$ cat src/rtl/alu_sumrest_ctrl.sv
// Sequencer owning a shared add/subtract unit: ADD/SUB/CMP in one pass, unsigned MUL by shift-add.
// Latency 2 cycles (ADD/SUB/CMP) or W+1 cycles (MUL) from accepted START to DONE; START ignored while busy.
module alu_sumrest_ctrl #(
    parameter int W = 6
) (
    input  logic           CLK,
    input  logic           RST,
    input  logic           START,
    input  logic [1:0]     OP,
    input  logic [W-1:0]   OPA,
    input  logic [W-1:0]   OPB,
    output logic           BUSY,
    output logic           DONE,
    output logic [2*W-1:0] RES,
    output logic [3:0]     FLAGS,
    output logic           ADD_SEL,
    output logic [W-1:0]   ADD_A,
    output logic [W-1:0]   ADD_B,
    input  logic [W-1:0]   ADD_Y,
    input  logic           ADD_COUT
);
    localparam int CW = (W > 1) ? $clog2(W) : 1;

    localparam logic [1:0] S_IDLE = 2'd0;
    localparam logic [1:0] S_EXEC = 2'd1;
    localparam logic [1:0] S_MUL  = 2'd2;
    localparam logic [1:0] S_DONE = 2'd3;

    localparam logic [1:0] OP_MUL = 2'b10;
    localparam logic [1:0] OP_CMP = 2'b11;

    logic [1:0]    state;
    logic [1:0]    op_r;
    logic [W-1:0]  opa_r;
    logic [W-1:0]  hi;
    logic [W-1:0]  lo;   // holds OPB for single-pass ops, low product half during MUL
    logic [CW-1:0] cnt;

    logic [W-1:0]  bop;
    logic          exec_v;
    logic [W-1:0]  hi_nxt;
    logic [W-1:0]  lo_nxt;

    assign BUSY = (state != S_IDLE);
    assign DONE = (state == S_DONE);

    always_comb begin
        ADD_SEL = 1'b0;
        ADD_A   = '0;
        ADD_B   = '0;
        case (state)
            S_EXEC: begin
                ADD_SEL = op_r[0];
                ADD_A   = opa_r;
                ADD_B   = lo;
            end
            S_MUL: begin
                ADD_A = hi;
                ADD_B = lo[0] ? opa_r : '0;
            end
            default: ;
        endcase
    end

    // Signed overflow uses the operand the adder effectively added (inverted B on subtract).
    assign bop    = op_r[0] ? ~lo : lo;
    assign exec_v = (opa_r[W-1] == bop[W-1]) && (ADD_Y[W-1] != opa_r[W-1]);

    // One shift-add step: {carry, sum, lo} shifted right by one.
    assign hi_nxt = {ADD_COUT & lo[0], ADD_Y[W-1:1]};
    assign lo_nxt = {ADD_Y[0], lo[W-1:1]};

    always_ff @(posedge CLK) begin
        if (RST) begin
            state <= S_IDLE;
            op_r  <= '0;
            opa_r <= '0;
            hi    <= '0;
            lo    <= '0;
            cnt   <= '0;
            RES   <= '0;
            FLAGS <= '0;
        end else begin
            case (state)
                S_IDLE: begin
                    if (START) begin
                        op_r  <= OP;
                        opa_r <= OPA;
                        lo    <= OPB;
                        hi    <= '0;
                        cnt   <= '0;
                        state <= (OP == OP_MUL) ? S_MUL : S_EXEC;
                    end
                end
                S_EXEC: begin
                    if (op_r != OP_CMP) begin
                        RES <= {{W{1'b0}}, ADD_Y};
                    end
                    FLAGS <= {(ADD_Y == '0), ADD_Y[W-1], ADD_COUT, exec_v};
                    state <= S_DONE;
                end
                S_MUL: begin
                    hi  <= hi_nxt;
                    lo  <= lo_nxt;
                    cnt <= cnt + CW'(1);
                    if (cnt == CW'(W - 1)) begin
                        RES   <= {hi_nxt, lo_nxt};
                        FLAGS <= {({hi_nxt, lo_nxt} == '0), 1'b0, 1'b0, (hi_nxt != '0)};
                        state <= S_DONE;
                    end
                end
                default: begin
                    state <= S_IDLE;
                end
            endcase
        end
    end
endmodule

$ cat config.mk
export PLATFORM = asap7
export DESIGN_NAME = alu_sumrest_ctrl
export DESIGN_NICKNAME = d
export VERILOG_FILES = /design/src/rtl/alu_sumrest_ctrl.sv
export SDC_FILE = /design/constraint.sdc
export NUM_CORES = 1
export LEC_CHECK = 0
export BUFFER_PORTS_ARGS = -buffer_cell BUFx2_ASAP7_75t_R
export CORE_MARGIN = 2
export CORE_UTILIZATION = 40
export CORNER = TC
export CTS_BUF_LIST = BUFx16f_ASAP7_75t_R
export DETAILED_ROUTE_END_ITERATION = 8
export GPL_TIMING_DRIVEN = 0
export PLACE_DENSITY = 0.72
export RECOVER_POWER = 50
export SYNTH_ARGS = -nofsm -noshare
export SYNTH_HDL_FRONTEND = slang
export SYNTH_SLANG_ARGS = --single-unit
$ cat constraint.sdc
# times in ps, capacitances in fF
create_clock -name CLK -period 575 [get_ports CLK]
set_input_delay 115 -clock CLK [delete_from_list [all_inputs] [get_ports CLK]]
set_output_delay 115 -clock CLK [all_outputs]
set_load 1 [all_outputs]
======== Yosys cells after proc, flatten, opt, wreduce, memory -nomap -nowiden ========
Cells that the tools add are included.
word-level totals
  register bits after elaboration ......... 41
  latch bits .............................. 0
  RAM bits ................................ 0
  memory bits (read-only) ................. 0
  bits of input ports ..................... 24
  output and inout bits ................... 31
  word-level logic and storage cells ...... 55
  memories kept ........................... 0
operators by class
  add/sub/neg operators ................... 1
  $mul .................................... 0
  divide/modulo/power cells ............... 0
  $lt $le $gt $ge ......................... 0
  eq/ne operators ......................... 11
  shift-type cells ........................ 0
  muxes and demuxes ....................... 20
  bitwise gates (word level) .............. 2
  reduce and logical (&&, ||, !) cells .... 13
operator list
  kind                   count
  $pmux W6 S2            4
  $mux W12               2
  $mux W6                4
  $pmux W12 S2           1
  $logic_not A12 Y1      1
  $ne A2 B2 Y1 const B   4
  $pmux W4 S2            1
  $reduce_and A2 Y1      4
  $eq A2 B2 Y1 const B   3
  $logic_not A6 Y1       1
  $mux W2                3
  $not A6 Y6             1
  $pmux W2 S3            1
  $pmux W3 S2            1
  $reduce_bool A2 Y1     3
  $reduce_bool A6 Y1     1
  $mux W4                1
  $add A3 B1 Y3 const B  1
  $eq A3 B3 Y1 const B   1
  $mux W3                1
  $reduce_and A3 Y1      1
  $eq A2 B1 Y1 const B   1
  $logic_not A2 Y1       1
  $and A1 B1 Y1          1
  other kinds (4)        4

======== Longest topological paths before layout ========
Gate-level depths: netlist of run 1.
  depth after elaboration ................. 5
  depth in mapped cells ................... 7
  gate-level depth less buffers ........... 5

======== Worst setup path before layout of run 1 ========
No wires, ideal clock.
  path type ............................... flip-flop to output port
  start ................................... reg state[0]
  end ..................................... out ADD_A[0]
  arrival ................................. 202.5 ps
  path slack .............................. 257.5 ps
  cell stages (with the launch flop) ...... 5
  buffers on the path ..................... 1
  cells stage by stage .................... DFFHQNx1 > INVx4 > NAND2x1 > BUFx2 > OAI22x1
on the way
  longest elaborated chain between the ends .. 2
  elaborated cells on any way between the ends .. 3
  those cells by class .................... 2 x eq/ne; 1 x mux
ends and longest elaborated chain
  item                                          line  source
  from (decl)                                   32    logic [1:0] state;
  from (signal assigned)                        92    state <= (OP == OP_MUL) ? S_MUL : S_EXEC;
  $eq A2 B2 Y1 or $eq A2 B1 Y1 (tied branches)  51    case (state)
  $pmux W6 S2 (*)                               51
  to (decl)                                     17    output logic [W-1:0] ADD_A,
Mark *: on every way between the ends. The rest lies on a longest branch, timed or not.

======== Final worst setup path of run 1 ========
  start ................................... reg state[0]
  end ..................................... out ADD_B[5]
on the way
  longest elaborated chain between the ends .. 2
  elaborated cells on any way between the ends .. 3
  those cells by class .................... 2 x eq/ne; 1 x mux
ends and longest elaborated chain
  item                                          line  source
  $eq A2 B2 Y1 or $eq A2 B1 Y1 (tied branches)  51
  $pmux W6 S2 (*)                               51
  to (decl)                                     18    output logic [W-1:0] ADD_B,
Marks and branches as above.

==> metrics, run 1 <==
number of clock sinks=41; worst-case setup margin in the final layout=148 ps; cell row count=31; setup slack on the worst flop-to-flop path=275 ps; most frequent cell after synthesis=DFFHQNx1_ASAP7_75t_R; vias in the first global route=2,279; number of max-slew violations in the final report=0; worst reg2reg startpoint=state[0]; wire length of the first global-routing pass=1.14 mm; top sig layer=M5; Arr. time, crit path=312 ps; Total GRT Usage=0.0539; H-Tree Depth=2; area fraction of the dominant cell type after synthesis=0.389; fmax=2340 MHz; net count of the mapped netlist=270; post-layout net count=328; count of port buffers added during placement=51; data required time of the critical path=460 ps; area of the die=163 um2; via count of the routed design=2,460; Layout area overhead=24.4%; Setup violations, final=0; type of element launching the critical path=register; top cells by area in the synthesized netlist=DFFHQNx1_ASAP7_75t_R (39%), OA211x2_ASAP7_75t_R (9.1%), NAND2x1_ASAP7_75t_R (6.0%); post-route ant nets=0; Power per Cell Area=7590 mW/mm2; WL M3=330 um; startpoint of the most critical hold path=RES[0]; starting density of the core=0.422; total inserted antenna cells=0; Min Hold Slack=60.1 ps; post-synthesis average cell area=0.125 um2; chip height=12.8 um; Final Hold Violating Endpoints=0; post-detailed-routing wire length=728 um; length of routed wiring on M2=279 um; result of the run=completed; number of distinct library cells after synthesis=30; number of buffers on the longest clock path=2; top-level I/O count=55; Worst Path Max Fanout=10; footprint of the multi-input gates=15.6 um2; wire per inst=1.98 um; kind of critical path=reg -> out; Fill cells=401; Synth Flop Type=DFFHQNx1_ASAP7_75t_R; fraction of the yosys area taken by sequential cells=0.389; worst slack after detailed placement=214 ps; RSZ-0062 raised after global routing=false; crit share post-route=0.743; synthesized area=30.7 um2; Ys Warns=1; FF+latch count, synth=41; First-pass DRT Iterations=4; total of max-cap violations=0; Hold Crit Class=reg -> reg; Slew HR=0.782; final critical-path required period=427 ps; total CTS buffers=5; drt drc=0; share of final-layout standard cells stronger than drive strength 1=0.403; Congestion Overflow GR=0; leak pwr=34.1 nW; CTS tree=done; maximum VDD drop=0.00234 V; number of hold-repair buffers added at the cts stage=0; DIE WIDTH=12.8 um; area leader, netlist=DFFHQNx1_ASAP7_75t_R; vias per cell=6.70; start point of the critical path=state[0]; Resize count post-CTS=0; root buf cell=BUFx16f_ASAP7_75t_R; sequential cell area=12.0 um2; count of buffers added by post-CTS timing repair for setup=0; iteration-0 DRC count of the detailed router=84; clock-pin slew reported for the worst setup and hold paths after clock tree synthesis=11 ps; accumulated negative setup slack=0 ps; crit path capture type=primary output; transition time at the pin with the least slew margin=69.7 ps; M4 routed wirelength=75 um; core outline area=72.8 um2; maximum number of pins on one net before global-route repair=15; routability congestion estimate from global placement=0.553; count of mapped cells out of synthesis=246; Worst Clk Skew=3.68 ps; insertion delay to the later sink of the worst-skew pair=42 ps; ys async rst share=0; cell types with the highest counts after synthesis=DFFHQNx1_ASAP7_75t_R (41), INVx1_ASAP7_75t_R (33), OA211x2_ASAP7_75t_R (24), NAND2x1_ASAP7_75t_R (21), AO21x1_ASAP7_75t_R (17); detailed placement HPWL=563 um
==> cells by family after synthesis <==
logic type	Yosys count	share of synthesized area
compound gates	76	0.285
simple gates	74	0.220
buf+inv	54	0.100
flops	41	0.389
xor+xnor	1	0.00522
==> final cells by class <==
class / instances / share of cell area
multi-input combinational: 151 / 0.409
sequential: 41 / 0.313
timing repair buffer: 51 / 0.0974
clock buffer: 6 / 0.0504
tap: 62 / 0.0473
inverter: 35 / 0.0401
buffer: 19 / 0.0382
clock inverter: 2 / 0.00458
==> cells in the final DEF, fill, tap and decap left out <==
cell	Yosys	routed
AND2x2_ASAP7_75t_R	12	12
AND3x1_ASAP7_75t_R	13	13
AND4x1_ASAP7_75t_R	2	2
AND5x1_ASAP7_75t_R	2	2
AO21x1_ASAP7_75t_R	17	17
AO21x2_ASAP7_75t_R	2	2
AO32x1_ASAP7_75t_R	10	10
AOI211x1_ASAP7_75t_R	2	2
AOI21x1_ASAP7_75t_R	2	2
AOI22x1_ASAP7_75t_R	1	1
BUFx16f_ASAP7_75t_R	0	6
BUFx2_ASAP7_75t_R	16	69
BUFx6f_ASAP7_75t_R	1	1
DFFHQNx1_ASAP7_75t_R	41	41
INVx1_ASAP7_75t_R	33	35
INVx3_ASAP7_75t_R	0	1
INVx5_ASAP7_75t_R	0	1
NAND2x1_ASAP7_75t_R	21	22
NAND3x1_ASAP7_75t_R	1	1
NOR2x1_ASAP7_75t_R	9	9
OA211x2_ASAP7_75t_R	24	24
OA21x2_ASAP7_75t_R	5	5
OAI21x1_ASAP7_75t_R	1	1
OAI22x1_ASAP7_75t_R	12	12
OR2x2_ASAP7_75t_R	1	1
OR3x1_ASAP7_75t_R	9	9
OR4x1_ASAP7_75t_R	2	2
OR5x1_ASAP7_75t_R	1	1
XNOR2x2_ASAP7_75t_R	1	1
==> final timing paths <==
check	endpoint	cells past startpoint
worst min register to register	RES[0]	1
worst max-delay path	ADD_B[5]	5
worst max register to register	RES[2]	6
worst min-delay path	RES[0]	1
==> metal layers <==
layer | vias to the layer above | global-route usage
M3 | 166 | 0.100
M1 | 974 | -
M7 | - | 0
M6 | 0 | 0
M2 | 1278 | 0.118
M5 | 0 | 0.0225
M4 | 42 | 0.0229
==> where the power goes <==
group | switching, mW | internal [mW]
registers | 0.00908 | 0.0998
clock network | 0.0376 | 0.0736
logic | 0.0365 | 0.0332
total | 0.0832 | 0.207
==> registers in the layout, summed over array words and instances, names as in the netlist <==
register and flops:
lo 6, FLAGS 4, op_r 2, state 2
hi 6, cnt 3, opa_r 6, RES 12
==> per-stage QoR <==
| step | cell area (um2) | utilization | std cells | power [mW] |
|---|---|---|---|---|
| CTS | 38.3 | 0.527 | 367 | 0.292 |
| floorplan | 30.7 | - | 246 | 0.165 |
| global placement | 36.2 | 0.498 | 359 | 0.182 |
| detailed placement | 36.2 | 0.498 | 359 | 0.182 |
| global route | 38.2 | 0.525 | 367 | 0.297 |
| finish | 38.2 | 0.525 | 367 | 0.290 |
==> worst max-delay path, stage by stage (launching register included) <==
cell and delay [ps]:
DFFHQNx1_ASAP7_75t_R 72, INVx1_ASAP7_75t_R 43, NAND2x1_ASAP7_75t_R 51, BUFx2_ASAP7_75t_R 56, OAI22x1_ASAP7_75t_R 21, BUFx2_ASAP7_75t_R 25
No activity file was read; power rests on OpenSTA's default activity.
==> run 2, diff against run 1 <==
--- a/config.mk
+++ b/config.mk
@@ -5,6 +5,7 @@
 export SDC_FILE = /design/constraint.sdc
 export NUM_CORES = 1
 export LEC_CHECK = 0
+export ABC_AREA = 1
 export BUFFER_PORTS_ARGS = -buffer_cell BUFx2_ASAP7_75t_R
 export CORE_MARGIN = 2
 export CORE_UTILIZATION = 40
==> constraint.sdc (replaced) <==
# times in ps, capacitances in fF
create_clock -name CLK -period 440 [get_ports CLK]
set_input_delay 88 -clock CLK [delete_from_list [all_inputs] [get_ports CLK]]
set_output_delay 88 -clock CLK [all_outputs]
set_load 1 [all_outputs]
==> metrics, run 2 <==
most frequent cell after synthesis=INVx1_ASAP7_75t_R; data required time of the critical path=352 ps; net count of the mapped netlist=302; chip height=13.1 um; FF+latch count, synth=41; number of clock sinks=41; Congestion Overflow GR=0; area leader, netlist=DFFHQNx1_ASAP7_75t_R; Synth Flop Type=DFFHQNx1_ASAP7_75t_R; Total GRT Usage=0.0535; post-route ant nets=0; leak pwr=36.5 nW; slowest stage cell, crit path=DFFHQNx1_ASAP7_75t_R; Hold Crit Class=reg -> reg; total inserted antenna cells=0; iteration-0 DRC count of the detailed router=18; vias per cell=5.99; RSZ-0062 raised after global routing=false; crit share post-route=0.914; CTS tree=done; post-synthesis average cell area=0.119 um2; number of max-slew violations in the final report=0; Setup violations, final=0; drt drc=0; post-detailed-routing wire length=733 um; WL M3=306 um; kind of critical path=reg -> out; Min Hold Slack=62.6 ps; largest register by flop count=RES; post-layout net count=363; share of final-layout standard cells stronger than drive strength 1=0.356; number of hold-repair buffers added at the cts stage=0; length of routed wiring on M2=284 um; wire length of the first global-routing pass=1.16 mm; fraction of the yosys area taken by sequential cells=0.362; top-level I/O count=55; crit path capture type=primary output; max FFs per register=12; delay of the slowest cell on the worst path=48 ps; type of element launching the critical path=register; insertion delay to the later sink of the worst-skew pair=41 ps; wire per inst=1.81 um; maximum VDD drop=0.00293 V; H-Tree Depth=2; count of port buffers added during placement=54; total CTS buffers=5; Ys Warns=1; top sig layer=M5; Top cell by count, worst path=BUFx2_ASAP7_75t_R; result of the run=completed; DIE WIDTH=13.1 um; routability congestion estimate from global placement=0.539; number of buffers on the longest clock path=2; most used cells in the layout excluding fill and tap cells=BUFx2_ASAP7_75t_R (66), INVx1_ASAP7_75t_R (53), DFFHQNx1_ASAP7_75t_R (41), OA21x2_ASAP7_75t_R (27); area of the die=171 um2; total of max-cap violations=0; fmax=2490 MHz; cell types with the highest counts after synthesis=INVx1_ASAP7_75t_R (53), DFFHQNx1_ASAP7_75t_R (41), OA21x2_ASAP7_75t_R (27), AO21x1_ASAP7_75t_R (22); Slew HR=0.679; core outline area=80.4 um2; Final Hold Violating Endpoints=0; Power per Cell Area=10,100 mW/mm2; Worst Clk Skew=2.91 ps; synthesized area=33.0 um2; count of mapped cells out of synthesis=278; final critical-path required period=402 ps; number of cells after detailed placement=398; cells along the critical path=BUFx2, INVx3, NAND2x1, INVx1, BUFx3, BUFx2, AO32x1, BUFx2; most common library cell in the layout ignoring fill and taps=BUFx2_ASAP7_75t_R; number of distinct library cells after synthesis=26; First-pass DRT Iterations=2; ys async rst share=0; clock-pin slew reported for the worst setup and hold paths after clock tree synthesis=13 ps; Arr. time, crit path=314 ps; M4 routed wirelength=116 um; Worst Path Max Fanout=10; maximum number of pins on one net before global-route repair=15; Fill cells=479; starting density of the core=0.411; root buf cell=BUFx16f_ASAP7_75t_R; Layout area overhead=23.5%; count of buffers added by post-CTS timing repair for setup=0; via count of the routed design=2,430; transition time at the pin with the least slew margin=103 ps; detailed placement HPWL=599 um; post-route non-filler standard cell count=406; vias in the first global route=2,346; area fraction of the dominant cell type after synthesis=0.362; top cells by area in the synthesized netlist=DFFHQNx1_ASAP7_75t_R (36%), OA21x2_ASAP7_75t_R (8.3%), INVx1_ASAP7_75t_R (7.0%); cell row count=33; accumulated negative setup slack=0 ps; Resize count post-CTS=0
run 2: changes by cell type after synthesis, moves of 5 or more:
cell,change
AND3x1_ASAP7_75t_R,-6
AO21x1_ASAP7_75t_R,+5
AO22x1_ASAP7_75t_R,+6
AO32x1_ASAP7_75t_R,-5
AOI21x1_ASAP7_75t_R,+14
BUFx2_ASAP7_75t_R,-6
INVx1_ASAP7_75t_R,+20
NOR2x1_ASAP7_75t_R,+12
OA211x2_ASAP7_75t_R,-20
OA21x2_ASAP7_75t_R,+22
OAI21x1_ASAP7_75t_R,+15
OAI22x1_ASAP7_75t_R,-12
OR3x1_ASAP7_75t_R,-8
run 2: layout make-up:
class	count	area (um2)	area share
buffer	16	1.28	0.0315
clock buffer	6	1.92	0.0472
clock inverter	2	0.175	0.00429
inverter	54	2.39	0.0587
multi-input combinational	167	17.2	0.421
sequential	41	12.0	0.293
tap	66	1.92	0.0472
timing repair buffer	54	3.94	0.0966
run 2: final timing paths:
kind / startpoint / to / slack [ps] / cells after the start
hold reg to reg: RES[2] / RES[2] / 63 / 3
setup / recovery: state[1] / ADD_B[4] / 38 / 8
setup reg to reg: state[1] / FLAGS[3] / 164 / 7
hold / removal: RES[2] / RES[2] / 63 / 3
run 2: metrics by stage:
step	util	setup slack, ps	power [mW]	cell area, um2
after floorplan	-	142	0.247	33.0
after global routing	0.507	26.8	0.426	40.8
after global placement	0.484	109	0.272	38.9
after detailed placement	0.484	108	0.274	38.9
final	0.507	38.0	0.413	40.8
after CTS	0.510	62.8	0.418	41.0
run 2: cell families (layout without fill, tap and decap cells):
logic type                count (synthesis)  count (layout)  synth area share
AOI/OAI and AO/OA                        98              98             0.321
buffers and inverters                    70             132             0.116
and+or+nand+nor                          67              67             0.191
DFF                                      41              41             0.362
xor gates and xnor gates                  2               2            0.0102
run 2: power breakdown:
part	switching, mW	internal, mW
Combinational	0.0730	0.0530
Clock	0.0490	0.0963
Sequential	0.00676	0.135
run 2: per-layer routing:
layer,global-route usage,up-vias
M4,0.0391,26
M3,0.0945,122
M1,-,1020
M7,0,-
M2,0.116,1262
M5,0.0147,0
M6,0,0
run 2: critical path, delay by kind of cell, from the launching register on:
family          cells  cell delay, ps
buf+inv             6             165
flops               1              48
simple gates        1              25
compound gates      1              33
==> run 3, diff against run 2 <==
--- a/config.mk
+++ b/config.mk
@@ -5,14 +5,12 @@
 export SDC_FILE = /design/constraint.sdc
 export NUM_CORES = 1
 export LEC_CHECK = 0
-export ABC_AREA = 1
 export BUFFER_PORTS_ARGS = -buffer_cell BUFx2_ASAP7_75t_R
 export CORE_MARGIN = 2
 export CORE_UTILIZATION = 40
 export CORNER = TC
 export CTS_BUF_LIST = BUFx16f_ASAP7_75t_R
 export DETAILED_ROUTE_END_ITERATION = 8
-export GPL_TIMING_DRIVEN = 0
 export PLACE_DENSITY = 0.72
 export RECOVER_POWER = 50
 export SYNTH_ARGS = -nofsm -noshare
==> metrics, run 3 (synthesis gave the netlist of run 1 again) <==
result of the run=completed; M4 track utilization from global routing=0.0203; starting density of the core=0.422; number of clock sinks=41; Fill cells=411; top-level I/O count=55; worst reg2reg startpoint=state[0]; Resize count post-CTS=0; number of hold-repair buffers added at the cts stage=0; max FFs per register=12; count of port buffers added during placement=54; Slew HR=0.577; startpoint of the most critical hold path=RES[0]; share of final-layout standard cells stronger than drive strength 1=0.379; insertion delay to the later sink of the worst-skew pair=40 ps; Arr. time, crit path=271 ps; fmax=2790 MHz; post-route non-filler standard cell count=355; CTS tree=done; largest register by flop count=RES; Setup violations, final=0; data required time of the critical path=352 ps; final instance area=37.0 um2; DIE WIDTH=12.8 um; area of the die=163 um2; maximum number of pins on one net before global-route repair=24; global-route M2 utilization=0.112; chip height=12.8 um; Final Hold Violating Endpoints=0; slowest stage cell, crit path=DFFHQNx1_ASAP7_75t_R; number of cells after detailed placement=348; kind of critical path=reg -> out; wire per inst=1.99 um; number of buffers on the longest clock path=2; wire length of the first global-routing pass=1.10 mm; type of element launching the critical path=register; CP top delay family=buffers and inverters; core outline area=72.8 um2; Total GRT Usage=0.0520; vias per cell=6.86; cells along the critical path=BUFx2, NAND2x1, OA21x2, NOR2x1, BUFx2; count of buffers added by post-CTS timing repair for setup=0; post-layout net count=317; delay of the slowest cell on the worst path=61 ps; via count of the routed design=2,436; clock-pin slew reported for the worst setup and hold paths after clock tree synthesis=11 ps; M3 track demand over resource in global routing=0.101; Worst Path Max Fanout=14; most used cells in the layout excluding fill and tap cells=BUFx2_ASAP7_75t_R (58), DFFHQNx1_ASAP7_75t_R (41), INVx1_ASAP7_75t_R (34), OA211x2_ASAP7_75t_R (24), NAND2x1_ASAP7_75t_R (22); Hold Crit Class=reg -> reg; iteration-0 DRC count of the detailed router=93; drt drc=0; cell row count=31; total of max-cap violations=0; maximum VDD drop=0.00261 V; Post-DP Area=35.4 um2; Bufs and invs on worst path=2; Top cell by count, worst path=BUFx2_ASAP7_75t_R; vias in the first global route=2,170; leak pwr=32.5 nW; routability congestion estimate from global placement=0.546; Layout area overhead=20.5%; most common library cell in the layout ignoring fill and taps=BUFx2_ASAP7_75t_R; post-detailed-routing wire length=708 um; final critical-path required period=359 ps; crit path capture type=primary output; Worst Clk Skew=2.54 ps; most utilized layer in the global route result=M2; Power per Cell Area=9550 mW/mm2; transition time at the pin with the least slew margin=135 ps; First-pass DRT Iterations=3; accumulated negative setup slack=0 ps; Congestion Overflow GR=0; total CTS buffers=5; total inserted antenna cells=0; H-Tree Depth=2; root buf cell=BUFx16f_ASAP7_75t_R; detailed placement HPWL=547 um; number of max-slew violations in the final report=0; post-route ant nets=0; Min Hold Slack=60.3 ps; RSZ-0062 raised after global routing=false; utilization after layout=0.508; crit share post-route=0.815; start point of the critical path=state[0]
[run 3: report_power, final]
group          internal, mW  switching (mW)
Clock                0.0799          0.0438
Sequential            0.131          0.0132
Combinational        0.0405          0.0452
Total                 0.251           0.102
[run 3: through the flow]
step | worst slack (ps) | power [mW]
4_1_cts | 75.1 | 0.356
5_1_grt | 70.8 | 0.362
3_5_place_dp | 119 | 0.234
6_report | 81.4 | 0.353
2_1_floorplan | 149 | 0.216
3_3_place_gp | 122 | 0.233
[run 3: path summary, 6_finish.rpt]
check                           endpoint  slack (ps)  depth (start not counted)
worst min register to register    RES[0]          60                          1
worst min-delay path              RES[0]          60                          1
worst max-delay path            ADD_B[0]          81                          5
worst max register to register     lo[2]         128                          6
[run 3: per-layer routing]
| metal | part of all wire | vias to the layer above | wire length [um] |
|---|---|---|---|
| M1 | - | 951 | - |
| M2 | 0.37 | 1304 | 265 |
| M3 | 0.47 | 143 | 330 |
| M4 | 0.097 | 38 | 69 |
| M5 | 0.059 | 0 | 42 |
| M6 | 0 | 0 | 0 |
| M7 | 0 | - | 0 |
[run 3: area by class of cell]
type	instances	area, um2	area share
clock inverters	2	0.131	0.00355
repair buffers	59	4.32	0.117
flip-flops and latches	41	12.0	0.323
well taps	62	1.81	0.0489
inverters	35	1.57	0.0426
multi-input cells	151	15.6	0.422
clock buffers	5	1.60	0.0434
